This design was run with a modified .lib file in place of the original IHP SG13G2 PDK's. Gate delays, capacitances and power were changed (see the excerpt below), so these are not the results of the original IHP SG13G2. The PDK's .lef, .gds and wire RC files are unchanged.

### src/rtl/bg_seq_pkg.sv
// Shared types and constants for the reference-macro sequencer.
// Holds the FSM state enum, command opcodes, status bit positions and dwell constants.
package bg_seq_pkg;

  typedef enum logic [1:0] {
    ST_IDLE   = 2'd0,
    ST_GAP    = 2'd1,
    ST_SETTLE = 2'd2,
    ST_READY  = 2'd3
  } state_e;

  localparam logic [1:0] OP_SELECT = 2'b00;
  localparam logic [1:0] OP_TRIM   = 2'b01;
  localparam logic [1:0] OP_SCAN   = 2'b10;
  localparam logic [1:0] OP_STOP   = 2'b11;

  localparam int CMD_STROBE_BIT = 7;

  localparam int ST_BIT_READY = 4;
  localparam int ST_BIT_SCAN  = 5;
  localparam int ST_BIT_ERR   = 6;
  localparam int ST_BIT_BUSY  = 7;

  localparam int         DWELL_BASE    = 8;
  localparam logic [2:0] DWELL_EXP_MAX = 3'd7;

endpackage

### src/rtl/bg_cmd_sync.sv
// Two-flop synchroniser for the command byte plus rising-edge detect on the strobe.
// Opcode and argument are taken from the same synchronised word as the strobe.
module bg_cmd_sync
  import bg_seq_pkg::*;
(
  input  logic       clk,
  input  logic       rst_n,
  input  logic [7:0] ui_in,
  output logic       cmd_vld,
  output logic [1:0] op,
  output logic [3:0] arg
);

  logic [7:0] sync1_q;
  logic [7:0] sync2_q;
  logic       strobePrev_q;
  logic       unusedBit;

  always_ff @(posedge clk) begin
    if (!rst_n) begin
      sync1_q      <= '0;
      sync2_q      <= '0;
      strobePrev_q <= 1'b0;
    end else begin
      sync1_q      <= ui_in;
      sync2_q      <= sync1_q;
      strobePrev_q <= sync2_q[CMD_STROBE_BIT];
    end
  end

  // A held strobe yields a single pulse; it must fall before the next command.
  assign cmd_vld   = sync2_q[CMD_STROBE_BIT] & ~strobePrev_q;
  assign op        = sync2_q[6:5];
  assign arg       = sync2_q[3:0];
  assign unusedBit = sync2_q[4];

endmodule

### src/rtl/bg_ref_sequencer.sv
// Channel sequencer for a bank of reference macros: break-before-make selection,
// per-channel trim, settle timing and optional round-robin scan with a programmable dwell.
module bg_ref_sequencer
  import bg_seq_pkg::*;
#(
  parameter int NCH    = 2,
  parameter int TRIM_W = 4,
  parameter int SETTLE = 64
) (
  input  logic                    clk,
  input  logic                    rst_n,
  input  logic                    ena,
  input  logic [7:0]              ui_in,
  input  logic [7:0]              uio_in,
  output logic [7:0]              uo_out,
  output logic [7:0]              uio_out,
  output logic [7:0]              uio_oe,
  output logic [NCH-1:0]          ch_en,
  output logic [NCH*TRIM_W-1:0]   trim
);

  localparam int                CNT_MAX     = (SETTLE > 32768) ? SETTLE : 32768;
  localparam int                CNT_W       = $clog2(CNT_MAX + 1);
  localparam logic [CNT_W-1:0]  SETTLE_LOAD = CNT_W'(SETTLE - 1);
  localparam logic [TRIM_W-1:0] TRIM_RESET  = TRIM_W'(1 << (TRIM_W - 1));
  localparam logic [3:0]        CH_LAST     = 4'(NCH - 1);

  function automatic logic [CNT_W-1:0] dwellLoad(input logic [2:0] e);
    logic [31:0] span;
    span = 32'd1 << (32'(e) + 32'(DWELL_BASE));
    return CNT_W'(span - 32'd1);
  endfunction

  logic       cmdVld;
  logic [1:0] cmdOp;
  logic [3:0] cmdArg;
  logic       cmdFire;
  logic       unusedIn;

  state_e            state_q, state_d;
  logic [3:0]        chSel_q, chSel_d;
  logic              scan_q, scan_d;
  logic              err_q, err_d;
  logic [2:0]        scanExp_q, scanExp_d;
  logic [CNT_W-1:0]  cnt_q, cnt_d;
  logic [TRIM_W-1:0] trimFile_q [NCH];
  logic [TRIM_W-1:0] trimFile_d [NCH];
  logic [NCH-1:0]    chEn_q, chEn_d;
  logic [7:0]        status_q, status_d;

  bg_cmd_sync uSync (
    .clk     (clk),
    .rst_n   (rst_n),
    .ui_in   (ui_in),
    .cmd_vld (cmdVld),
    .op      (cmdOp),
    .arg     (cmdArg)
  );

  assign unusedIn = ^uio_in;

  always_comb begin
    state_d   = state_q;
    chSel_d   = chSel_q;
    scan_d    = scan_q;
    err_d     = err_q;
    scanExp_d = scanExp_q;
    cnt_d     = cnt_q;
    trimFile_d = trimFile_q;
    cmdFire   = cmdVld & ena;

    // One shared down-counter times both the settle interval and the scan dwell.
    case (state_q)
      ST_GAP: begin
        state_d = ST_SETTLE;
        cnt_d   = SETTLE_LOAD;
      end
      ST_SETTLE: begin
        if (cnt_q == '0) begin
          state_d = ST_READY;
          cnt_d   = dwellLoad(scanExp_q);
        end else begin
          cnt_d = cnt_q - CNT_W'(1);
        end
      end
      ST_READY: begin
        if (scan_q) begin
          if (cnt_q == '0) begin
            chSel_d = (chSel_q == CH_LAST) ? 4'd0 : chSel_q + 4'd1;
            state_d = ST_GAP;
          end else begin
            cnt_d = cnt_q - CNT_W'(1);
          end
        end
      end
      default: begin
      end
    endcase

    // Commands override any counter expiry in the same cycle.
    if (cmdFire) begin
      case (cmdOp)
        OP_SELECT: begin
          if (int'(cmdArg) < NCH) begin
            chSel_d = cmdArg;
            scan_d  = 1'b0;
            state_d = ST_GAP;
          end else begin
            err_d = 1'b1;
          end
        end
        OP_TRIM: begin
          for (int c = 0; c < NCH; c++) begin
            if (chSel_q == 4'(c)) trimFile_d[c] = cmdArg[TRIM_W-1:0];
          end
          chSel_d = chSel_q;
          if (state_q == ST_SETTLE || state_q == ST_READY) begin
            state_d = ST_SETTLE;
            cnt_d   = SETTLE_LOAD;
          end
        end
        OP_SCAN: begin
          scan_d    = 1'b1;
          scanExp_d = (cmdArg > {1'b0, DWELL_EXP_MAX}) ? DWELL_EXP_MAX : cmdArg[2:0];
          chSel_d   = chSel_q;
          state_d   = ST_GAP;
        end
        OP_STOP: begin
          scan_d  = 1'b0;
          err_d   = 1'b0;
          chSel_d = chSel_q;
          state_d = ST_IDLE;
        end
        default: begin
        end
      endcase
    end

    if (!ena) begin
      state_d = ST_IDLE;
      scan_d  = 1'b0;
      chSel_d = chSel_q;
    end

    chEn_d = '0;
    if (state_d == ST_SETTLE || state_d == ST_READY) begin
      for (int c = 0; c < NCH; c++) chEn_d[c] = (chSel_d == 4'(c));
    end

    status_d               = '0;
    status_d[3:0]          = chSel_d;
    status_d[ST_BIT_READY] = (state_d == ST_READY);
    status_d[ST_BIT_SCAN]  = scan_d;
    status_d[ST_BIT_ERR]   = err_d;
    status_d[ST_BIT_BUSY]  = (state_d == ST_GAP) || (state_d == ST_SETTLE);
  end

  always_ff @(posedge clk) begin
    if (!rst_n) begin
      state_q   <= ST_IDLE;
      chSel_q   <= '0;
      scan_q    <= 1'b0;
      err_q     <= 1'b0;
      scanExp_q <= '0;
      cnt_q     <= '0;
      chEn_q    <= '0;
      status_q  <= '0;
      for (int c = 0; c < NCH; c++) trimFile_q[c] <= TRIM_RESET;
    end else begin
      state_q    <= state_d;
      chSel_q    <= chSel_d;
      scan_q     <= scan_d;
      err_q      <= err_d;
      scanExp_q  <= scanExp_d;
      cnt_q      <= cnt_d;
      chEn_q     <= chEn_d;
      status_q   <= status_d;
      trimFile_q <= trimFile_d;
    end
  end

  for (genvar c = 0; c < NCH; c++) begin : gTrim
    assign trim[c*TRIM_W +: TRIM_W] = trimFile_q[c];
  end

  assign ch_en   = chEn_q;
  assign uo_out  = status_q;
  assign uio_out = '0;
  assign uio_oe  = '0;

endmodule
### config.mk
export PLATFORM = ihp-sg13g2
export DESIGN_NAME = bg_ref_sequencer
export DESIGN_NICKNAME = d
export VERILOG_FILES = /design/src/rtl/bg_seq_pkg.sv /design/src/rtl/bg_cmd_sync.sv /design/src/rtl/bg_ref_sequencer.sv
export SDC_FILE = /design/constraint.sdc
export NUM_CORES = 1
export LEC_CHECK = 0
export BUFFER_PORTS_ARGS = -buffer_cell sg13g2_buf_2
export CORE_MARGIN = 22
export CORE_UTILIZATION = 61
export DETAILED_ROUTE_END_ITERATION = 10
export LIB_FILES = /design/modified/sg13g2_stdcell_typ_1p20V_25C.lib
export PLACE_DENSITY = 0.93
export SETUP_SLACK_MARGIN = 0.4
export SLEW_MARGIN = 10
export SYNTH_ARGS = -nofsm -noshare
export SYNTH_HDL_FRONTEND = slang
export SYNTH_SLANG_ARGS = --single-unit
export TNS_END_PERCENT = 10
### constraint.sdc
create_clock -name clk -period 2.8 [get_ports clk]
set_input_delay 0.28 -clock clk [delete_from_list [all_inputs] [get_ports clk]]
set_output_delay 0.28 -clock clk [all_outputs]
set_load 0.02 [all_outputs]
### ihp-sg13g2_excerpts/config.mk
# Excerpt of ihp-sg13g2/config.mk
# A value set with ?= is a default, which the design's own settings replace.
export DONT_USE_CELLS += \
sg13g2_lgcp_1 \
sg13g2_sighold \
sg13g2_slgcp_1 \
sg13g2_dfrbp_2
export IO_PLACER_V ?= Metal2
export IO_PLACER_H ?= Metal3
export CORE_MARGIN ?= 17.5
export PLACE_DENSITY ?= 0.65
export MIN_ROUTING_LAYER    ?= Metal2
export MAX_ROUTING_LAYER    ?= Metal5
### ihp-sg13g2_excerpts/tech.lef
# Excerpt of ihp-sg13g2/lef/sg13g2_tech.lef
LAYER Metal2
  TYPE ROUTING ;
  DIRECTION VERTICAL ;
  PITCH 0.48 ;
  WIDTH 0.20 ;
END Metal2
LAYER Metal3
  TYPE ROUTING ;
  DIRECTION HORIZONTAL ;
  PITCH 0.42 ;
  WIDTH 0.20 ;
END Metal3
LAYER Metal4
  TYPE ROUTING ;
  DIRECTION VERTICAL ;
  PITCH 0.48 ;
  WIDTH 0.20 ;
END Metal4
LAYER Metal5
  TYPE ROUTING ;
  DIRECTION HORIZONTAL ;
  PITCH 0.42 ;
  WIDTH 0.20 ;
END Metal5
# Excerpt of ihp-sg13g2/lef/sg13g2_stdcell.lef
SITE CoreSite
  CLASS CORE ;
  SIZE 0.48 BY 3.78 ;
END CoreSite
### ihp-sg13g2_excerpts/setRC.tcl
# Excerpt of ihp-sg13g2/setRC.tcl
# kohm/um and pF/um, for estimates until the routed wires are extracted.
set_layer_rc -layer Metal2 -resistance 2.53519E-03 -capacitance 1.69121E-04
set_layer_rc -layer Metal3 -resistance 1.54329E-03 -capacitance 1.82832E-04
set_layer_rc -layer Metal4 -resistance 6.31424E-04 -capacitance 1.66454E-04
set_layer_rc -layer Metal5 -resistance 6.84051E-04 -capacitance 8.57431E-05
set_wire_rc -signal -resistance 2.07259E-03 -capacitance 1.73072E-04
set_wire_rc -clock -resistance 2.48603E-03 -capacitance 1.44812E-04
### ihp-sg13g2_excerpts/modified/cells.lib
/* Modified .lib (not the original IHP SG13G2 values) */
/* Excerpt of the modified library that the flow read. Cells: for some kinds of gate, the type with
   the most total area after synthesis of the first run. It also covers part of the worst setup path
   after synthesis of the first run. Some of that path's arcs have their delay table, with only the
   index points near the path's slews and loads. Of an arc's conditions, only those that set its
   delay on the path are kept. Further tables are examples, with their first few index points only.
   Everything else is left out. */
/* /design/modified/sg13g2_stdcell_typ_1p20V_25C.lib (modified) */
library (sg13g2_stdcell_typ_1p20V_25C) {
  delay_model : table_lookup;
  capacitive_load_unit (1,pf);
  leakage_power_unit : "1pW";
  time_unit : "1ns";
  voltage_unit : "1V";
  nom_voltage : 1.2;
  power_lut_template (POWER_7x7ds1) {
    variable_1 : input_transition_time;
    variable_2 : total_output_net_capacitance;
  }
  lu_table_template (TIMING_DELAY_7x7ds1) {
    variable_1 : input_net_transition;
    variable_2 : total_output_net_capacitance;
  }
  power_lut_template (passive_POWER_7x1ds1) {
    variable_1 : input_transition_time;
  }
  cell (sg13g2_a21o_1) {
    area : 12.7008;
    pin (X) {
      direction : "output";
      function : "((A1*A2)+B1)";
      timing () {
        related_pin : "B1";
        timing_sense : positive_unate;
        timing_type : combinational;
        when : "(A1 * !A2)";
        cell_fall (TIMING_DELAY_7x7ds1) {
          index_1 ("0.0186, 0.0966, 0.174");
          index_2 ("0.001, 0.0234, 0.039");
          values ( \
            "0.0928444, 0.159396, 0.196422", \
            "0.126227, 0.193161, 0.230515", \
            "0.150543, 0.219042, 0.256595" \
          );
        }
      }
    }
    pin (A1) {
      direction : "input";
      capacitance : 0.00304369;
    }
    pin (A2) {
      direction : "input";
      capacitance : 0.00314422;
    }
    pin (B1) {
      direction : "input";
      capacitance : 0.00294743;
    }
  }
  cell (sg13g2_a21oi_1) {
    area : 9.072;
    cell_leakage_power : 238.112;
    pin (Y) {
      direction : "output";
      function : "!((A1*A2)+B1)";
      internal_power () {
        related_pin : "B1";
        rise_power (POWER_7x7ds1) {
          index_1 ("0.0186, 0.0966");
          index_2 ("0.001, 0.0234, 0.039");
          values ( \
            "0.00213864, 0.00256534, 0.00252598", \
            "0.00208195, 0.00232801, 0.00237381" \
          );
        }
      }
    }
    pin (A1) {
      direction : "input";
      capacitance : 0.00337559;
    }
    pin (A2) {
      direction : "input";
      capacitance : 0.00341543;
    }
    pin (B1) {
      direction : "input";
      capacitance : 0.00322368;
    }
  }
  cell (sg13g2_a221oi_1) {
    area : 14.5152;
    pin (Y) {
      direction : "output";
      function : "!((A1*A2)+(B1*B2)+C1)";
      timing () {
        related_pin : "B1";
        timing_sense : negative_unate;
        timing_type : combinational;
        when : "(A1 * !A2 * B2 * !C1)";
        cell_rise (TIMING_DELAY_7x7ds1) {
          index_1 ("0.0186, 0.0966");
          index_2 ("0.001, 0.0234, 0.039");
          values ( \
            "0.0982987, 0.305119, 0.446801", \
            "0.125768, 0.335729, 0.478025" \
          );
        }
      }
    }
    pin (A1) {
      direction : "input";
      capacitance : 0.00332254;
    }
    pin (A2) {
      direction : "input";
      capacitance : 0.00336277;
    }
    pin (B1) {
      direction : "input";
      capacitance : 0.00327547;
    }
    pin (B2) {
      direction : "input";
      capacitance : 0.00338306;
    }
    pin (C1) {
      direction : "input";
      capacitance : 0.00319861;
    }
  }
  cell (sg13g2_and2_1) {
    area : 9.072;
    cell_leakage_power : 181.645;
    pin (X) {
      direction : "output";
      function : "(A*B)";
    }
    pin (A) {
      direction : "input";
      capacitance : 0.00266969;
    }
    pin (B) {
      direction : "input";
      capacitance : 0.00266293;
    }
  }
  cell (sg13g2_and4_1) {
    area : 14.5152;
    pin (X) {
      direction : "output";
      function : "(A*B*C*D)";
      timing () {
        related_pin : "B";
        timing_sense : positive_unate;
        timing_type : combinational;
        cell_rise (TIMING_DELAY_7x7ds1) {
          index_1 ("0.0186, 0.0966, 0.174");
          index_2 ("0.001, 0.0234");
          values ( \
            "0.126307, 0.208689", \
            "0.155476, 0.23814", \
            "0.178754, 0.262865" \
          );
        }
      }
      timing () {
        related_pin : "D";
        timing_sense : positive_unate;
        timing_type : combinational;
        cell_fall (TIMING_DELAY_7x7ds1) {
          index_1 ("0.0186, 0.0966");
          index_2 ("0.001, 0.0234");
          values ( \
            "0.0747578, 0.133917", \
            "0.114274, 0.17392" \
          );
        }
      }
    }
    pin (A) {
      direction : "input";
      capacitance : 0.00248826;
    }
    pin (B) {
      direction : "input";
      capacitance : 0.00262058;
    }
    pin (C) {
      direction : "input";
      capacitance : 0.00261575;
    }
    pin (D) {
      direction : "input";
      capacitance : 0.00262411;
    }
  }
  cell (sg13g2_buf_1) {
    area : 7.2576;
    cell_leakage_power : 214.015;
    pin (X) {
      direction : "output";
      function : "A";
    }
    pin (A) {
      direction : "input";
      capacitance : 0.00187861;
    }
  }
  cell (sg13g2_buf_4) {
    area : 14.5152;
    pin (X) {
      direction : "output";
      function : "A";
      timing () {
        related_pin : "A";
        timing_sense : positive_unate;
        timing_type : combinational;
        cell_fall (TIMING_DELAY_7x7ds1) {
          index_1 ("0.0186, 0.0966");
          index_2 ("0.001, 0.0936");
          values ( \
            "0.0580735, 0.117781", \
            "0.0928559, 0.153501" \
          );
        }
      }
    }
    pin (A) {
      direction : "input";
      capacitance : 0.00307278;
    }
  }
  cell (sg13g2_dfrbpq_1) {
    area : 48.9888;
    cell_leakage_power : 1077.19;
    pin (Q) {
      direction : "output";
      function : "IQ";
      timing () {
        related_pin : "CLK";
        timing_sense : non_unate;
        timing_type : rising_edge;
        cell_rise (TIMING_DELAY_7x7ds1) {
          index_1 ("0.0186, 0.0966");
          index_2 ("0.001, 0.0234");
          values ( \
            "0.128176, 0.181676", \
            "0.158984, 0.212956" \
          );
        }
      }
    }
    pin (CLK) {
      direction : "input";
      capacitance : 0.00229883;
      internal_power () {
        rise_power (passive_POWER_7x1ds1) {
          index_1 ("0.0186, 0.0966, 0.174");
          values ( \
            "0.00684902, 0.00660951, 0.00662588" \
          );
        }
      }
    }
    pin (D) {
      direction : "input";
      capacitance : 0.00117828;
    }
    pin (RESET_B) {
      direction : "input";
      capacitance : 0.00422193;
    }
    ff (IQ,IQN) {
      clear : "RESET_B'";
      clocked_on : "CLK";
      next_state : "D";
    }
  }
  cell (sg13g2_inv_1) {
    area : 5.4432;
    cell_leakage_power : 83.7943;
    pin (Y) {
      direction : "output";
      function : "!(A)";
      timing () {
        related_pin : "A";
        timing_sense : negative_unate;
        timing_type : combinational;
        cell_rise (TIMING_DELAY_7x7ds1) {
          index_1 ("0.0186, 0.0966");
          index_2 ("0.001, 0.0234, 0.039");
          values ( \
            "0.0133671, 0.055183, 0.0832891", \
            "0.0258917, 0.0827964, 0.112022" \
          );
        }
      }
    }
    pin (A) {
      direction : "input";
      capacitance : 0.00335492;
    }
  }
  cell (sg13g2_mux2_1) {
    area : 18.144;
    cell_leakage_power : 431.093;
    pin (X) {
      direction : "output";
      function : "(!S*A0)+(S*A1)";
      timing () {
        related_pin : "A0";
        timing_sense : positive_unate;
        timing_type : combinational;
        cell_rise (TIMING_DELAY_7x7ds1) {
          index_1 ("0.0186, 0.0966");
          index_2 ("0.001, 0.0234");
          values ( \
            "0.0474351, 0.0898365", \
            "0.068758, 0.111359" \
          );
        }
      }
    }
    pin (A0) {
      direction : "input";
      capacitance : 0.00286397;
    }
    pin (A1) {
      direction : "input";
      capacitance : 0.00297115;
    }
    pin (S) {
      direction : "input";
      capacitance : 0.00520182;
    }
  }
  cell (sg13g2_nand2_1) {
    area : 7.2576;
    cell_leakage_power : 137.305;
    pin (Y) {
      direction : "output";
      function : "!(A*B)";
    }
    pin (A) {
      direction : "input";
      capacitance : 0.00317452;
    }
    pin (B) {
      direction : "input";
      capacitance : 0.00327593;
    }
  }
  cell (sg13g2_nand3b_1) {
    area : 12.7008;
    pin (Y) {
      direction : "output";
      function : "!(!A_N*B*C)";
      timing () {
        related_pin : "C";
        timing_sense : negative_unate;
        timing_type : combinational;
        cell_fall (TIMING_DELAY_7x7ds1) {
          index_1 ("0.0186, 0.0966");
          index_2 ("0.001, 0.0234");
          values ( \
            "0.0439713, 0.143307", \
            "0.0622118, 0.165674" \
          );
        }
      }
    }
    pin (A_N) {
      direction : "input";
      capacitance : 0.00244482;
    }
    pin (B) {
      direction : "input";
      capacitance : 0.0032704;
    }
    pin (C) {
      direction : "input";
      capacitance : 0.00328882;
    }
  }
  cell (sg13g2_nor2_1) {
    area : 7.2576;
    cell_leakage_power : 145.945;
    pin (Y) {
      direction : "output";
      function : "!(A+B)";
    }
    pin (A) {
      direction : "input";
      capacitance : 0.00234132;
    }
    pin (B) {
      direction : "input";
      capacitance : 0.00224768;
    }
  }
  cell (sg13g2_nor2b_1) {
    area : 9.072;
    pin (Y) {
      direction : "output";
      function : "!(A+!B_N)";
      timing () {
        related_pin : "B_N";
        timing_sense : positive_unate;
        timing_type : combinational;
        cell_rise (TIMING_DELAY_7x7ds1) {
          index_1 ("0.0966, 0.174");
          index_2 ("0.001, 0.0234, 0.039");
          values ( \
            "0.0569317, 0.127972, 0.17661", \
            "0.0685741, 0.139712, 0.188333" \
          );
        }
      }
    }
    pin (A) {
      direction : "input";
      capacitance : 0.00225108;
    }
    pin (B_N) {
      direction : "input";
      capacitance : 0.00174477;
    }
  }
  cell (sg13g2_o21ai_1) {
    area : 9.072;
    cell_leakage_power : 178.562;
    pin (Y) {
      direction : "output";
      function : "!((A1+A2)*B1)";
      timing () {
        related_pin : "A1";
        timing_sense : negative_unate;
        timing_type : combinational;
        cell_rise (TIMING_DELAY_7x7ds1) {
          index_1 ("0.0186, 0.0966, 0.174");
          index_2 ("0.001, 0.0234");
          values ( \
            "0.0461206, 0.154303", \
            "0.0657903, 0.176662", \
            "0.07858, 0.195798" \
          );
        }
      }
      internal_power () {
        related_pin : "B1";
        rise_power (POWER_7x7ds1) {
          index_1 ("0.0186, 0.0966");
          index_2 ("0.001, 0.0234");
          values ( \
            "0.00170888, 0.00222709", \
            "0.00155412, 0.00198893" \
          );
        }
      }
    }
    pin (A1) {
      direction : "input";
      capacitance : 0.00367499;
    }
    pin (A2) {
      direction : "input";
      capacitance : 0.00364125;
    }
    pin (B1) {
      direction : "input";
      capacitance : 0.0034985;
    }
  }
  cell (sg13g2_or2_1) {
    area : 9.072;
    cell_leakage_power : 142.47;
    pin (X) {
      direction : "output";
      function : "(A+B)";
      timing () {
        related_pin : "A";
        timing_sense : positive_unate;
        timing_type : combinational;
        cell_rise (TIMING_DELAY_7x7ds1) {
          index_1 ("0.0186, 0.0966");
          index_2 ("0.001, 0.0234, 0.039");
          values ( \
            "0.0332564, 0.0721812, 0.0978067", \
            "0.0551829, 0.0944165, 0.120073" \
          );
        }
      }
    }
    pin (A) {
      direction : "input";
      capacitance : 0.00222187;
    }
    pin (B) {
      direction : "input";
      capacitance : 0.00206741;
    }
  }
  cell (sg13g2_tiehi) {
    area : 7.2576;
    cell_leakage_power : 113.81;
    pin (L_HI) {
      direction : "output";
      function : "1";
    }
  }
  cell (sg13g2_xnor2_1) {
    area : 14.5152;
    cell_leakage_power : 251.249;
    pin (Y) {
      direction : "output";
      function : "!(A^B)";
      timing () {
        related_pin : "A";
        timing_sense : non_unate;
        timing_type : combinational;
        cell_rise (TIMING_DELAY_7x7ds1) {
          index_1 ("0.0186, 0.0966");
          index_2 ("0.001, 0.0234");
          values ( \
            "0.0331816, 0.113713", \
            "0.0499821, 0.133336" \
          );
        }
      }
    }
    pin (A) {
      direction : "input";
      capacitance : 0.00505961;
    }
    pin (B) {
      direction : "input";
      capacitance : 0.00457948;
    }
  }
}
Results with the modified .lib:
# Word-level counts from Yosys, hierarchy flattened
# Cells that the tools add are included.
# totals
ff_bits	62
latch_bits	0
ram_bits	0
rom_bits	0
in_bits	19
output_inout_bits	34
wordCells	78
n_memories	0
# op_classes
add_sub_neg	4
mul	0
div_mod_pow	0
n_lt_le_gt_ge	2
n_eq_ne	11
shifts	1
mux	32
bitwise_logic	3
n_reduce_logical	12
# op_table
cell	n
2-to-1 mux 16 bit	6
case mux 16 bit (3 select lines)	1
subtractor 16 x 1 -> 16 bit, second input constant	2
2-to-1 mux 4 bit	7
logical NOT 16 bit	1
left shift 1 x 5 -> 16 bit, first input constant	1
2-to-1 mux 2 bit	7
== test 2 bit, second input constant	6
== test 4 x 1 -> 1 bit, second input constant	2
logical NOT 4 bit	2
case mux 2 bit (4 select lines)	1
case mux 4 bit (2 select lines)	1
== test 2 x 1 -> 1 bit, second input constant	3
case mux 2 bit (3 select lines)	1
AND reduction 3 bit	2
adder 3 x 4 -> 5 bit, second input constant	1
2-to-1 mux 1 bit	5
adder 4 x 1 -> 4 bit, second input constant	1
> comparator 4 x 3 -> 1 bit, second input constant	1
less-than comparator 4 x 2 -> 1 bit, second input constant	1
AND reduction 2 bit	2
logical OR 1 bit	3
2-to-1 mux 3 bit	1
case mux 1 bit (3 select lines)	1
other kinds (5)	6

# Longest topological paths before layout
# Gate-level depths: netlist of the first run.
# depth
depth_word	11
depth_mapped	8
depth_no_buf	6

# Cells and area by module
# A second synthesis of the first run with hierarchy kept.
# hier_totals
cells_unflattened	373
hier_area_um2	5591.7
# by_module_without_submodules
mod	instances	cells_per_inst	area_per_inst_um2	seq_area_each_um2
bg_ref_sequencer	1	334	4615.6	1910.6
bg_cmd_sync	1	39	976.1	734.8

# Worst setup path after synthesis of the first run
# No wires, ideal clock.
# synth_timing
path_type	input port to flip-flop
from	input port ena
to	register chEn_q[1] (netlist: ch_en[1])
setup_ps	98
arrival_time_ps	965
required_time_ps	2702
setup_slack_ps	1737
stages	7
cell_sequence	nand3b_1 -> buf_4 -> a21o_1 -> and4_1 -> a221oi_1 -> nor2b_1 -> and4_1
# synth_between
elab_chain_len	6
# synth_rtl
element	line_no	text
start, declared	bg_ref_sequencer.sv:12	input logic ena,
bitwise AND 1 bit	bg_ref_sequencer.sv:70	cmdFire = cmdVld & ena;
2-to-1 mux 2 bit	bg_ref_sequencer.sv:101	if (cmdFire) begin
2-to-1 mux 2 bit	bg_ref_sequencer.sv:139	if (!ena) begin
== test 2 bit	bg_ref_sequencer.sv:146	if (state_d == ST_SETTLE || state_d == ST_READY) begin
logical OR 1 bit	bg_ref_sequencer.sv:146	
AND reduction 2 bit (no line)	n/a	
end signal, assigned	bg_ref_sequencer.sv:176	chEn_q <= chEn_d;
end, declared	bg_ref_sequencer.sv:48	logic [NCH-1:0] chEn_q, chEn_d;
# Several ways; a longest one is shown, not always the timed one.
# A chain may end at the register's enable or synchronous reset.

# Final worst setup path of the first run
# layout_timing
from	register cnt_q[8]
to	register chEn_q[1] (netlist: ch_en[1])
# layout_between
elab_chain_len	11
# layout_rtl
element	line_no	text
start, declared	bg_ref_sequencer.sv:45	logic [CNT_W-1:0] cnt_q, cnt_d;
start signal, assigned	bg_ref_sequencer.sv:175	cnt_q <= cnt_d;
logical NOT 16 bit (*)	bg_ref_sequencer.sv:79, bg_ref_sequencer.sv:88	
2-to-1 mux 2 bit	bg_ref_sequencer.sv:88	if (cnt_q == '0) begin
2-to-1 mux 2 bit	bg_ref_sequencer.sv:87	if (scan_q) begin
case mux 2 bit (3 select lines)	bg_ref_sequencer.sv:73	case (state_q)
2-to-1 mux 2 bit (on tied branches)	bg_ref_sequencer.sv:117, bg_ref_sequencer.sv:104	
case mux 2 bit (4 select lines)	bg_ref_sequencer.sv:102	case (cmdOp)
2-to-1 mux 2 bit	bg_ref_sequencer.sv:101	
2-to-1 mux 2 bit	bg_ref_sequencer.sv:139	
== test 2 bit	bg_ref_sequencer.sv:146	
logical OR 1 bit	bg_ref_sequencer.sv:146	
AND reduction 2 bit (no line)	n/a	
# Mark *: on every way between the ends. The rest lies on a longest branch, timed or not.

# The excerpt's cells in the synthesized netlist of the first run
# synth_cells_by_type
lib_cell	n	total_area_um2
dfrbpq_1	54	2645.4
o21ai_1	40	362.9
a21oi_1	34	308.4
nor2_1	32	232.2
buf_1	29	210.5
and2_1	22	199.6
nand2_1	27	196.0
a221oi_1	5	72.6
nor2b_1	8	72.6
inv_1	13	70.8
and4_1	4	58.1
mux2_1	3	54.4
or2_1	5	45.4
a21o_1	3	38.1
buf_4	2	29.0
xnor2_1	1	14.5
nand3b_1	1	12.7
tiehi	1	7.3
types not in the excerpt (17)	73	809.0
total	357	5439.3

# Slew, load and delay along the worst setup path after synthesis of the first run
# No wires, ideal clock.
# synth_launch
path_type	input port to flip-flop
input_arrival_ns	0.2800
# synth_arcs
lib_cell	pins	edges	input_slew_ns	fanout	load_cap_pF	arc_delay_ns
nand3b_1	C->Y	rise->fall	0.0000	1	0.0029	0.0482
buf_4	A->X	fall->fall	0.0393	8	0.0239	0.0821
a21o_1	B1->X	fall->fall	0.0313	3	0.0088	0.1216
and4_1	D->X	fall->fall	0.0458	1	0.0033	0.0946
a221oi_1	B1->Y	fall->rise	0.0253	2	0.0041	0.1291
nor2b_1	B_N->Y	rise->rise	0.1242	2	0.0053	0.0748
and4_1	B->X	rise->rise	0.0400	1	0.0012	0.1349
# synth_path_end
arrival_time_ns	0.9652
required_time_ns	2.7021
setup_slack_ns	1.7368

Results with the modified .lib:
==> results of run 1 <==
[cell type report]
| type | instances | share of cell area [%] |
|---|---|---|
| flip-flops and latches | 54 | 43.19 |
| multi-input cells | 254 | 39.40 |
| tie cells | 70 | 8.294 |
| repair buffers | 40 | 5.539 |
| clock buffers | 11 | 2.429 |
| inverters | 13 | 1.155 |
[where the power goes]
group | switching, mW | total (mW) | internal, mW
clock network | 0.141 | 0.214 | 0.0725
logic | 0.0627 | 0.0821 | 0.0193
registers | 0.00692 | 0.660 | 0.653
[layer usage]
| layer | GRT usage [%] | part of all wire [%] |
|---|---|---|
| Metal5 | 0 | 0.010 |
| Metal4 | 0 | 5.3 |
| Metal3 | 10.67 | 41 |
| Metal2 | 19.29 | 53 |
[flip-flops by register name, indices dropped and copies added, names as in the netlist]
| name | count |
|---|---|
| scanExp_q | 3 |
| ch_en | 2 |
| uo_out | 5 |
| chSel_q | 3 |
| uSync.sync1_q | 7 |
| state_q | 2 |
| trim | 8 |
| uSync.sync2_q | 7 |
| uSync.strobePrev_q | 1 |
| cnt_q | 16 |
[cell families after synthesis]
| family | count (synthesis) | share of synthesized area, % |
|---|---|---|
| xor+xnor | 1 | 0.2669 |
| compound gates | 89 | 15.84 |
| flops | 54 | 48.63 |
| simple gates | 161 | 27.25 |
| mux | 3 | 1.001 |
| other cells | 2 | 0.2669 |
| buf+inv | 47 | 6.738 |
[cell usage in the layout (no fill, tap or decap), types with 13 or more instances in the layout]
cell type,synthesis,final
sg13g2_and2_1,22,22
sg13g2_inv_1,13,13
sg13g2_a21oi_1,34,34
sg13g2_tielo,1,16
sg13g2_nand2_1,27,27
sg13g2_buf_2,1,29
sg13g2_tiehi,1,54
sg13g2_buf_1,29,13
sg13g2_nand2b_1,16,16
sg13g2_nor3_1,15,15
sg13g2_nor2_1,32,32
sg13g2_o21ai_1,40,40
sg13g2_dfrbpq_1,54,54
[path summary, 6_finish.rpt]
kind                      endpoint  slack (ns)  depth (start not counted)  startpoint
hold / removal    uSync.sync1_q[6]        0.21                          2    ui_in[6]
setup / recovery          ch_en[1]        1.61                          7    cnt_q[8]
hold reg to reg          cnt_q[15]        0.22                          2   cnt_q[15]
setup reg to reg          ch_en[1]        1.61                          7    cnt_q[8]
==> results.txt, run 1 <==
----------------------------------------------------
[Cells and area]
  Diode insertion count for antenna repair ... 0
  Share of final-layout standard cells stronger than drive strength 1 ... 10.41%
  Area occupied by multi-input gates ... ~2400 um^2
  Fill cell count ... about 400
  Final cell count without fillers ... ~440
  Final design utilization ... between 70% and 80%
  Total number of nets in the final design ... roughly 460
  Area occupied by registers ... between 2000 and 3000 um^2
  Total non-filler cell area in the finished layout ... 6125 um^2
  Area grow syn2layout ... 12.61%

[Yosys]
  Count of mapped cells out of synthesis ... ~360
  Cell Area, Synth ... between 5000 and 6000 um^2
  Yosys warning total ... 1
  Biggest area contributors in the synthesized netlist ... sg13g2_dfrbpq_1 49%, sg13g2_o21ai_1 6.7%, sg13g2_a21oi_1 5.7%, sg13g2_nor2_1 4.3%, sg13g2_buf_1 3.9%
  Most common library cells after synthesis ... 54 x sg13g2_dfrbpq_1, 40 x sg13g2_o21ai_1, 34 x sg13g2_a21oi_1, 32 x sg13g2_nor2_1, 29 x sg13g2_buf_1
  Fraction of synthesized cell area taken by the top area cell type ... ~49%
  Register bit count reported by yosys ... 54
  Average cell area after synthesis ... 15.24 um^2
  Cell type with the largest total area after synthesis ... sg13g2_dfrbpq_1
  Top-count cell post-synth ... sg13g2_dfrbpq_1
  Distinct cell type count after synthesis ... 35
  Fraction of the yosys area taken by sequential cells ... between 40% and 50%
  Most common flop cell mapped by yosys ... sg13g2_dfrbpq_1

[Worst setup path]
  Critical Path AT ... approximately 1.3 ns
  Type of the setup path with the least slack ... reg -> reg
  Largest fanout of any net on the critical path ... 7
  Buf/Inv on CP ... 1
  Top cell family by delay on the critical path ... simple AND/OR/NAND/NOR gates
  CP Capture Type ... flip-flop
  Crit-path max cell delay ... between 0.15 and 0.2 ns
  Setup crit start kind ... flip-flop
  Slowest library cell on the worst path ... sg13g2_a221oi_1
  Critical path cell sequence ... nor4_2, nand3_1, buf_1, or3_1, a221oi_1, nor2b_1, and4_1
  Data required time at the worst endpoint ... just under 3 ns

[GRT]
  Global-route wire length before repair ... ~16 mm
  Vias in the first global route ... about 2,500
  Pin count of the biggest net entering global routing ... 9
  Number of antenna violations at the first check in global routing ... 0
  Gr usage total ... about 7.2%
  Grt ovf ... 0

[Status]
  Status ... completed

[Floorplanning]
  Tap cell instance count ... 0
  Number of primary I/O pins ... 53
  Vertical extent of the die ... between 100 and 150 um
  Initial standard-cell utilization of the core ... between 60% and 70%
  Row count ... 24
  Area of the core ... about 8500 um^2
  Area of the die ... 19,160 um^2
  Die Wd ... about 140 um

[Power]
  Power per unit of standard cell area ... roughly 160 nW/um^2
  Total power draw ... 0.9562 mW
  Leak ... between 300 and 400 nW
  Worst-case vdd ir drop ... roughly 1.5 mV

[STA]
  Final setup violating endpoints ... 0
  Period minus WS final ... 1.193 ns
  Pins over their fanout limit ... 0
  Slew Limit Headroom ... 90.91%
  Final worst path period share ... a little over two fifths
  Skew final ... approximately 0.0071 ns
  Tightest Pin Transition ... about 0.23 ns
  Number of max-slew violations in the final report ... 0
  Final number of hold-violating endpoints ... 0
  Hold slack ... ~0.21 ns
  Final setup TNS ... 0 ns
  Highest Clock Rate ... about 840 MHz
  Final WS setup ... approximately 1.6 ns
  Unrepaired setup endpoints after global routing ... no

[CTS]
  CTS hold repair buffers ... 0
  Post-CTS Setup Repair Bufs ... 0
  Clock-pin slew of the registers on the worst-case setup and hold paths ... 0.04 ns
  Sinks on Clock Net ... 54
  TritonCTS clock tree ... built
  Number of gates resized after CTS ... 0
  Insertion delay to the later sink of the worst-skew pair ... about 0.21 ns
  Number of buffers inserted during clock tree synthesis ... 9
  Clock Tree Root ... sg13g2_buf_4
  H-Tree Level Count ... 3
  Number of buffers on the longest clock path ... 2

[Placed design]
  Placed cell area ... around 6000 um^2
  Final weighted congestion in routability-driven placement ... approximately 0.51
  Post-placement setup slack ... about 1.5 ns
  Dpl cells ... 431
  # port buffers ... 27
  Total half-perimeter wirelength after legalization and detailed placement ... ~7.6 mm

[Min path]
  Path class of the lowest-slack min-delay path ... in -> reg

[Routing]
  DRT iter0 DRCs ... between 150 and 200
  Number of vias after detailed routing ... 2,565
  Post-route ant nets ... 0
  Metal3 WL ... approximately 4.0 mm
  DRC violation count after routing ... 0
  Total wirelength of the detailed-routed design ... slightly below 10 mm
  Metal4 wire length ... 514 um
  Via/cell ratio ... ~5.8
  First-pass detailed-route iteration total ... 4
  Total routed wire length on the Metal2 layer ... roughly 5.2 mm
  Average wire per cell in the routed design ... ~22 um

[Run]
  Max-capacitance violation count ... 0

----------------------------------------------------
Note: power is estimated with default switching activity, not from simulation.
==> inputs of run 2 (changes only) <==
--- a/config.mk
+++ b/config.mk
@@ -7,10 +7,10 @@
 export LEC_CHECK = 0
 export BUFFER_PORTS_ARGS = -buffer_cell sg13g2_buf_2
 export CORE_MARGIN = 22
-export CORE_UTILIZATION = 61
+export CORE_UTILIZATION = 51
 export DETAILED_ROUTE_END_ITERATION = 10
 export LIB_FILES = /design/modified/sg13g2_stdcell_typ_1p20V_25C.lib
-export PLACE_DENSITY = 0.93
+export PLACE_DENSITY = 0.83
 export SETUP_SLACK_MARGIN = 0.4
 export SLEW_MARGIN = 10
 export SYNTH_ARGS = -nofsm -noshare
==> constraint.sdc (replaced) <==
create_clock -name clk -period 1 [get_ports clk]
set_input_delay 0.1 -clock clk [delete_from_list [all_inputs] [get_ports clk]]
set_output_delay 0.1 -clock clk [all_outputs]
set_load 0.02 [all_outputs]
Results with the modified .lib:
==> results.txt, run 2 (synthesized netlist as in run 1, its figures left out) <==
----------------------------------------------------
[Min path]
  Min-Delay Startpoint ... ui_in[0]
  Hold-critical path depth ... 2
  Path class of the lowest-slack min-delay path ... in -> reg
  Endpoint with the worst hold slack ... uSync.sync1_q[0]

[STA]
  Final worst path period share ... 100.5%
  Highest Clock Rate ... between 900 and 1000 MHz
  Tightest Pin Transition ... 0.2365 ns
  Unrepaired setup endpoints after global routing ... yes
  Slew Limit Headroom ... about nine tenths
  Pins over their fanout limit ... 0
  Final setup violating endpoints ... 2
  Number of max-slew violations in the final report ... 0
  Final number of hold-violating endpoints ... 0
  Final WS setup ... -0.004800 ns
  Skew final ... 0.008616 ns
  Period minus WS final ... approximately 1.0 ns

[Power]
  Sequential power share ... 67.6%
  Clock power share ... around 23%
  Logic pwr share ... around 9.8%
  Power per unit of standard cell area ... around 400 nW/um^2
  Switching fraction of total power ... between 20% and 30%
  Reported net switching power ... approximately 0.63 mW
  Worst-case vdd ir drop ... around 6.0 mV
  Total power draw ... approximately 2.7 mW
  Total internal power ... 2.102 mW
  Leak ... approximately 520 nW

[Placed design]
  # port buffers ... 27
  Total half-perimeter wirelength after legalization and detailed placement ... approximately 8.4 mm
  Final weighted congestion in routability-driven placement ... 0.5140

[Routing]
  Number of vias after detailed routing ... 2,805
  Via/cell ratio ... between 5 and 6
  Average wire per cell in the routed design ... roughly 23 um
  First-pass detailed-route iteration total ... 4
  Total wirelength of the detailed-routed design ... 11.09 mm
  DRC violation count after routing ... 0
  DRT iter0 DRCs ... slightly below 200
  Post-route ant nets ... 0

[Floorplanning]
  Die Wd ... around 150 um
  Vertical extent of the die ... 147.3 um
  Area of the die ... approximately 22,000 um^2
  Area of the core ... 10,480 um^2
  Row count ... 27
  Initial standard-cell utilization of the core ... between 50 and 60%
  Tap cell instance count ... 0
  Number of primary I/O pins ... 53

[GRT]
  Global-route wire length before repair ... approximately 17 mm
  Global routing usage on Metal4 ... 0%
  Pin count of the biggest net entering global routing ... 9
  GR Metal2 Demand/Resource ... between 10% and 20%
  Gr usage total ... 6.727%
  Number of antenna violations at the first check in global routing ... 0
  Metal3 track utilization from global routing ... a little under 10%
  Peak-usage layer in the global routing report ... Metal2
  Vias in the first global route ... approximately 2,700
  Grt ovf ... 0

[CTS]
  CTS hold repair buffers ... 0
  Clock-pin slew of the registers on the worst-case setup and hold paths ... approximately 0.040 ns
  Number of buffers inserted during clock tree synthesis ... 9
  Sinks on Clock Net ... 54
  Insertion delay to the later sink of the worst-skew pair ... between 0.2 and 0.25 ns
  TritonCTS clock tree ... built
  Number of buffers on the longest clock path ... 2
  Clock Tree Root ... sg13g2_buf_4
  H-Tree Level Count ... 3

[Cells and area]
  Total number of nets in the final design ... slightly above 500
  Area grow syn2layout ... 24.15%
  Most frequent standard cell in the layout excluding fill and tap cells ... sg13g2_tiehi
  Flip-flop count of the largest register after layout ... 16
  Top library cells by usage in the layout, fill and taps aside ... 54 x sg13g2_tiehi, 47 x sg13g2_dfrbpq_1, 44 x sg13g2_buf_1
  Share of final-layout standard cells stronger than drive strength 1 ... between 10% and 20%
  Final design utilization ... between 60% and 70%
  Diode insertion count for antenna repair ... 0
  Register ranked first by flip-flop count ... cnt_q

[Worst setup path]
  Slowest library cell on the worst path ... sg13g2_a221oi_1
  Buf/Inv on CP ... 4
  Depth of the worst register-to-register path ... 9
  Largest fanout of any net on the critical path ... 4
  Data required time at the worst endpoint ... around 1.1 ns
  FF-to-FF End ... chSel_q[1]
  Cell mode on critical path ... sg13g2_buf_1
  Critical Path AT ... around 1.1 ns
  Setup crit start kind ... flip-flop
  FF-to-FF Start ... uSync.strobePrev_q
  CP Capture Type ... flip-flop
  Critical path cell sequence ... nand3b_1, buf_2, a21oi_2, nor2_1, a221oi_1, buf_1, buf_1, buf_1, nor2_1
  Top cell family by delay on the critical path ... compound AO/OA/AOI/OAI gates
  Flop-to-flop setup slack ... -0.005 ns
  Type of the setup path with the least slack ... reg -> reg
  Crit-path max cell delay ... 0.20 ns

[Status]
  Status ... finished with violations
  Failing checks ... setup timing

[Run]
  Max-capacitance violation count ... 0

----------------------------------------------------
[run 2: changes by cell type in the layout (fill, tap and decap cells not counted), moves of 4 or more]
cell,previous run,this run
sg13g2_buf_1,13,44
sg13g2_buf_2,29,39
sg13g2_buf_8,0,7
sg13g2_dfrbpq_1,54,47
sg13g2_dfrbpq_2,0,7
sg13g2_a21oi_1,34,30
sg13g2_a21oi_2,1,5
sg13g2_nor3_1,15,11
sg13g2_nor3_2,2,6
[run 2: layout make-up]
| class | count | area [um^2] |
|---|---|---|
| clock buffers | 11 | 148.8 |
| multi-input cells | 254 | 2533 |
| inverters | 13 | 70.76 |
| repair buffers | 89 | 834.6 |
| fillers | 531 | 3730 |
| flip-flops and latches | 54 | 2658 |
| tie cells | 70 | 508.0 |
[run 2: worst max-delay path by stage]
stage               cells after the start         end  slack, ns               start
floorplan                               7    ch_en[1]       0.05    uSync.sync2_q[3]
global placement                        7    ch_en[1]       0.03                 ena
detailed placement                      7    ch_en[0]     -0.002                 ena
CTS                                     7    ch_en[1]       0.03           cnt_q[10]
global route                            8    ch_en[0]      -0.05  uSync.strobePrev_q
finish                                  9  chSel_q[1]     -0.005  uSync.strobePrev_q
[run 2: per-stage QoR]
step | instance area [um^2] | hold WS [ns] | setup WS [ns] | cells | TNS, ns
floorplan | 5944 | 0.1769 | 0.05194 | 425 | 0
global placement | 6256 | 0.2143 | 0.03091 | 467 | 0
detailed placement | 6256 | 0.2166 | -0.001804 | 467 | -0.001804
CTS | 6512 | 0.01966 | 0.03246 | 488 | 0
global route | 6753 | 0.004038 | -0.04710 | 491 | -0.2068
finish | 6753 | 0.03033 | -0.004800 | 491 | -0.008883
[run 2: routing by layer]
| layer | wire length (um) | up-vias |
|---|---|---|
| Metal5 | 0 | - |
| Metal4 | 555 | 0 |
| Metal3 | 4320 | 111 |
| Metal2 | 6210 | 1237 |
| Metal1 | - | 1457 |
[run 2: power groups by stage]
| stage | logic [mW] | clock network, mW | registers (mW) |
|---|---|---|---|
| 2_1_floorplan | 0.181 | 0 | 1.86 |
| 3_3_place_gp | 0.228 | 0 | 1.86 |
| 3_5_place_dp | 0.235 | 0 | 1.86 |
| 4_1_cts | 0.242 | 0.642 | 1.84 |
| 5_1_grt | 0.296 | 0.703 | 1.85 |
| 6_report | 0.268 | 0.617 | 1.85 |
[run 2: what timing repair did]
item,4_1_cts,5_1_grt
pin swaps,8,31
endpoints found under the setup margin,44,55
gates resized for setup,10,39
setup buffers,10,3
==> inputs of run 3 (changes only) <==
--- a/config.mk
+++ b/config.mk
@@ -8,8 +8,10 @@
 export BUFFER_PORTS_ARGS = -buffer_cell sg13g2_buf_2
 export CORE_MARGIN = 22
 export CORE_UTILIZATION = 51
+export CTS_CLUSTER_SIZE = 8
 export DETAILED_ROUTE_END_ITERATION = 10
 export LIB_FILES = /design/modified/sg13g2_stdcell_typ_1p20V_25C.lib
+export MAX_ROUTING_LAYER = Metal4
 export PLACE_DENSITY = 0.83
 export SETUP_SLACK_MARGIN = 0.4
 export SLEW_MARGIN = 10
Results with the modified .lib:
==> results.txt, run 3 (synthesized netlist as in run 1, its figures left out) <==
----------------------------------------------------
[Power]
  Reported net switching power ... between 0.6 and 0.7 mW
  Total internal power ... between 2 and 2.5 mW
  Worst-case vdd ir drop ... roughly 6.0 mV
  Leak ... 518.6 nW
  Clock power share ... between 20 and 25%
  Sequential power share ... between 60% and 70%
  Logic pwr share ... under 10%
  Switching fraction of total power ... roughly 23%
  Power per unit of standard cell area ... around 400 nW/um^2

[Status]
  Failing checks ... setup timing
  Status ... finished with violations

[Worst setup path]
  CP Capture Type ... flip-flop
  Buf/Inv on CP ... 2
  FF-to-FF End ... ch_en[0]
  Flop-to-flop setup slack ... -0.007 ns
  Setup crit start kind ... flip-flop
  Crit-path max cell delay ... around 0.15 ns
  Data required time at the worst endpoint ... roughly 1.1 ns
  Critical path cell sequence ... nand3b_1, buf_2, a21oi_2, nor3_2, a22oi_1, buf_1, and4_1, and2_1
  Depth of the worst register-to-register path ... 8
  Critical Path AT ... about 1.1 ns
  Largest fanout of any net on the critical path ... 4
  Top cell family by delay on the critical path ... simple AND/OR/NAND/NOR gates
  FF-to-FF Start ... uSync.strobePrev_q
  Type of the setup path with the least slack ... reg -> reg
  Slowest library cell on the worst path ... sg13g2_dfrbpq_1

[Placed design]
  Dpl cells ... between 400 and 500
  Total half-perimeter wirelength after legalization and detailed placement ... between 8 and 9 mm
  Placed cell area ... ~6300 um^2
  Final weighted congestion in routability-driven placement ... 0.6288
  # port buffers ... 27

[Floorplanning]
  Area of the core ... around 10,000 um^2
  Area of the die ... 21,690 um^2
  Vertical extent of the die ... approximately 150 um
  Die Wd ... ~150 um
  Row count ... 27
  Number of primary I/O pins ... 53
  Tap cell instance count ... 0
  Initial standard-cell utilization of the core ... 51.89%

[Cells and area]
  Most frequent standard cell in the layout excluding fill and tap cells ... sg13g2_tiehi
  Final cell count without fillers ... 491
  Total number of nets in the final design ... slightly above 500
  Register ranked first by flip-flop count ... cnt_q
  Diode insertion count for antenna repair ... 0
  Top library cells by usage in the layout, fill and taps aside ... 54 x sg13g2_tiehi, 47 x sg13g2_dfrbpq_1, 44 x sg13g2_buf_1
  Total non-filler cell area in the finished layout ... 6753 um^2
  Flip-flop count of the largest register after layout ... 16
  Area grow syn2layout ... 24.15%
  Share of final-layout standard cells stronger than drive strength 1 ... 18.94%
  Final design utilization ... between 60 and 70%

[Routing]
  Total wirelength of the detailed-routed design ... ~11 mm
  Highest routed metal layer ... Metal4
  Number of vias after detailed routing ... between 2,000 and 3,000
  DRC violation count after routing ... 0
  Metal3 WL ... about 4.3 mm
  Via/cell ratio ... around 5.7
  Average wire per cell in the routed design ... roughly 23 um
  First-pass detailed-route iteration total ... 4
  DRT iter0 DRCs ... around 190
  Total routed wire length on the Metal2 layer ... 6.230 mm
  Post-route ant nets ... 0
  Metal4 wire length ... between 500 and 600 um

[CTS]
  Sinks on Clock Net ... 54
  Number of buffers on the longest clock path ... 2
  Clock Tree Root ... sg13g2_buf_4
  Clock-pin slew of the registers on the worst-case setup and hold paths ... about 0.04 ns
  TritonCTS clock tree ... built
  Number of buffers inserted during clock tree synthesis ... 9
  CTS hold repair buffers ... 0
  Insertion delay to the later sink of the worst-skew pair ... around 0.21 ns
  H-Tree Level Count ... 3

[Min path]
  Hold-critical path depth ... 2
  Endpoint with the worst hold slack ... uSync.sync1_q[0]
  Min-Delay Startpoint ... ui_in[0]
  Path class of the lowest-slack min-delay path ... in -> reg

[GRT]
  Gr usage total ... 9.367%
  Vias in the first global route ... between 2,000 and 3,000
  Grt ovf ... 0
  Global-route wire length before repair ... between 15 and 20 mm
  Number of antenna violations at the first check in global routing ... 0
  Pin count of the biggest net entering global routing ... 9

[STA]
  Period minus WS final ... around 1.0 ns
  Final WS setup ... -0.006563 ns
  Final setup violating endpoints ... 1
  Hold slack ... between 0.03 and 0.04 ns
  Skew final ... about 0.013 ns
  Number of max-slew violations in the final report ... 0
  Final worst path period share ... 100.7%
  Tightest Pin Transition ... 0.2384 ns
  Final number of hold-violating endpoints ... 0
  Pins over their fanout limit ... 0
  Highest Clock Rate ... just under 1000 MHz
  Slew Limit Headroom ... slightly above 90%
  Unrepaired setup endpoints after global routing ... yes

[Run]
  Max-capacitance violation count ... 0

----------------------------------------------------
==> run 3: cell counts in the layout (fill, tap and decap cells not counted) <==
No cell type changed its count.
==> run 3: what timing repair did <==
item / 4_1_cts / 5_1_grt
pin swaps: 8 / 31
setup endpoints to repair: 44 / 55
setup buffers: 10 / 3
gates resized for setup: 10 / 39
==> run 3: layer usage <==
| metal | vias to the layer above | GRT usage [%] |
|---|---|---|
| Metal2 | 1243 | 18.05 |
| Metal1 | 1457 | - |
| Metal4 | 0 | 0 |
| Metal5 | - | - |
| Metal3 | 114 | 9.881 |
==> run 3: through the flow <==
step	setup TNS [ns]	worst slack, ns	total power, mW
after floorplan	0	0.05194	2.044
after global placement	0	0.03091	2.092
after detailed placement	-0.001804	-0.001804	2.100
after CTS	0	0.03246	2.726
after global routing	-0.2068	-0.04710	2.845
final	-0.006563	-0.006563	2.732
==> run 3: worst max path at each step <==
stage                             from        to  slack (ns)  cells after the start
finish              uSync.strobePrev_q  ch_en[0]      -0.007                      8
global route        uSync.strobePrev_q  ch_en[0]       -0.05                      8
CTS                          cnt_q[10]  ch_en[1]        0.03                      7
detailed placement                 ena  ch_en[0]      -0.002                      7
global placement                   ena  ch_en[1]        0.03                      7
floorplan             uSync.sync2_q[3]  ch_en[1]        0.05                      7
==> run 3: power by group through the flow <==
stage	registers, mW	logic (mW)	clock network [mW]
after CTS	1.84	0.242	0.642
final	1.85	0.267	0.619
after floorplan	1.86	0.181	0
after global routing	1.85	0.296	0.703
after global placement	1.86	0.228	0
after detailed placement	1.86	0.235	0
==> run 3: final cells by class <==
| cell class | instances | area [um^2] |
|---|---|---|
| fill | 531 | 3730 |
| sequential | 54 | 2658 |
| multi-input combinational | 254 | 2533 |
| timing repair buffer | 89 | 834.6 |
| tie | 70 | 508.0 |
| clock buffer | 11 | 148.8 |
| inverter | 13 | 70.76 |
==> run 3: worst reg2reg max path, stage delays in order, from the launching register on <==
cell and delay [ns]:
sg13g2_dfrbpq_1 0.15, sg13g2_nand3b_1 0.11, sg13g2_buf_2 0.10, sg13g2_a21oi_2 0.10
sg13g2_nor3_2 0.03, sg13g2_a22oi_1 0.11, sg13g2_buf_1 0.10, sg13g2_and4_1 0.15
sg13g2_and2_1 0.08
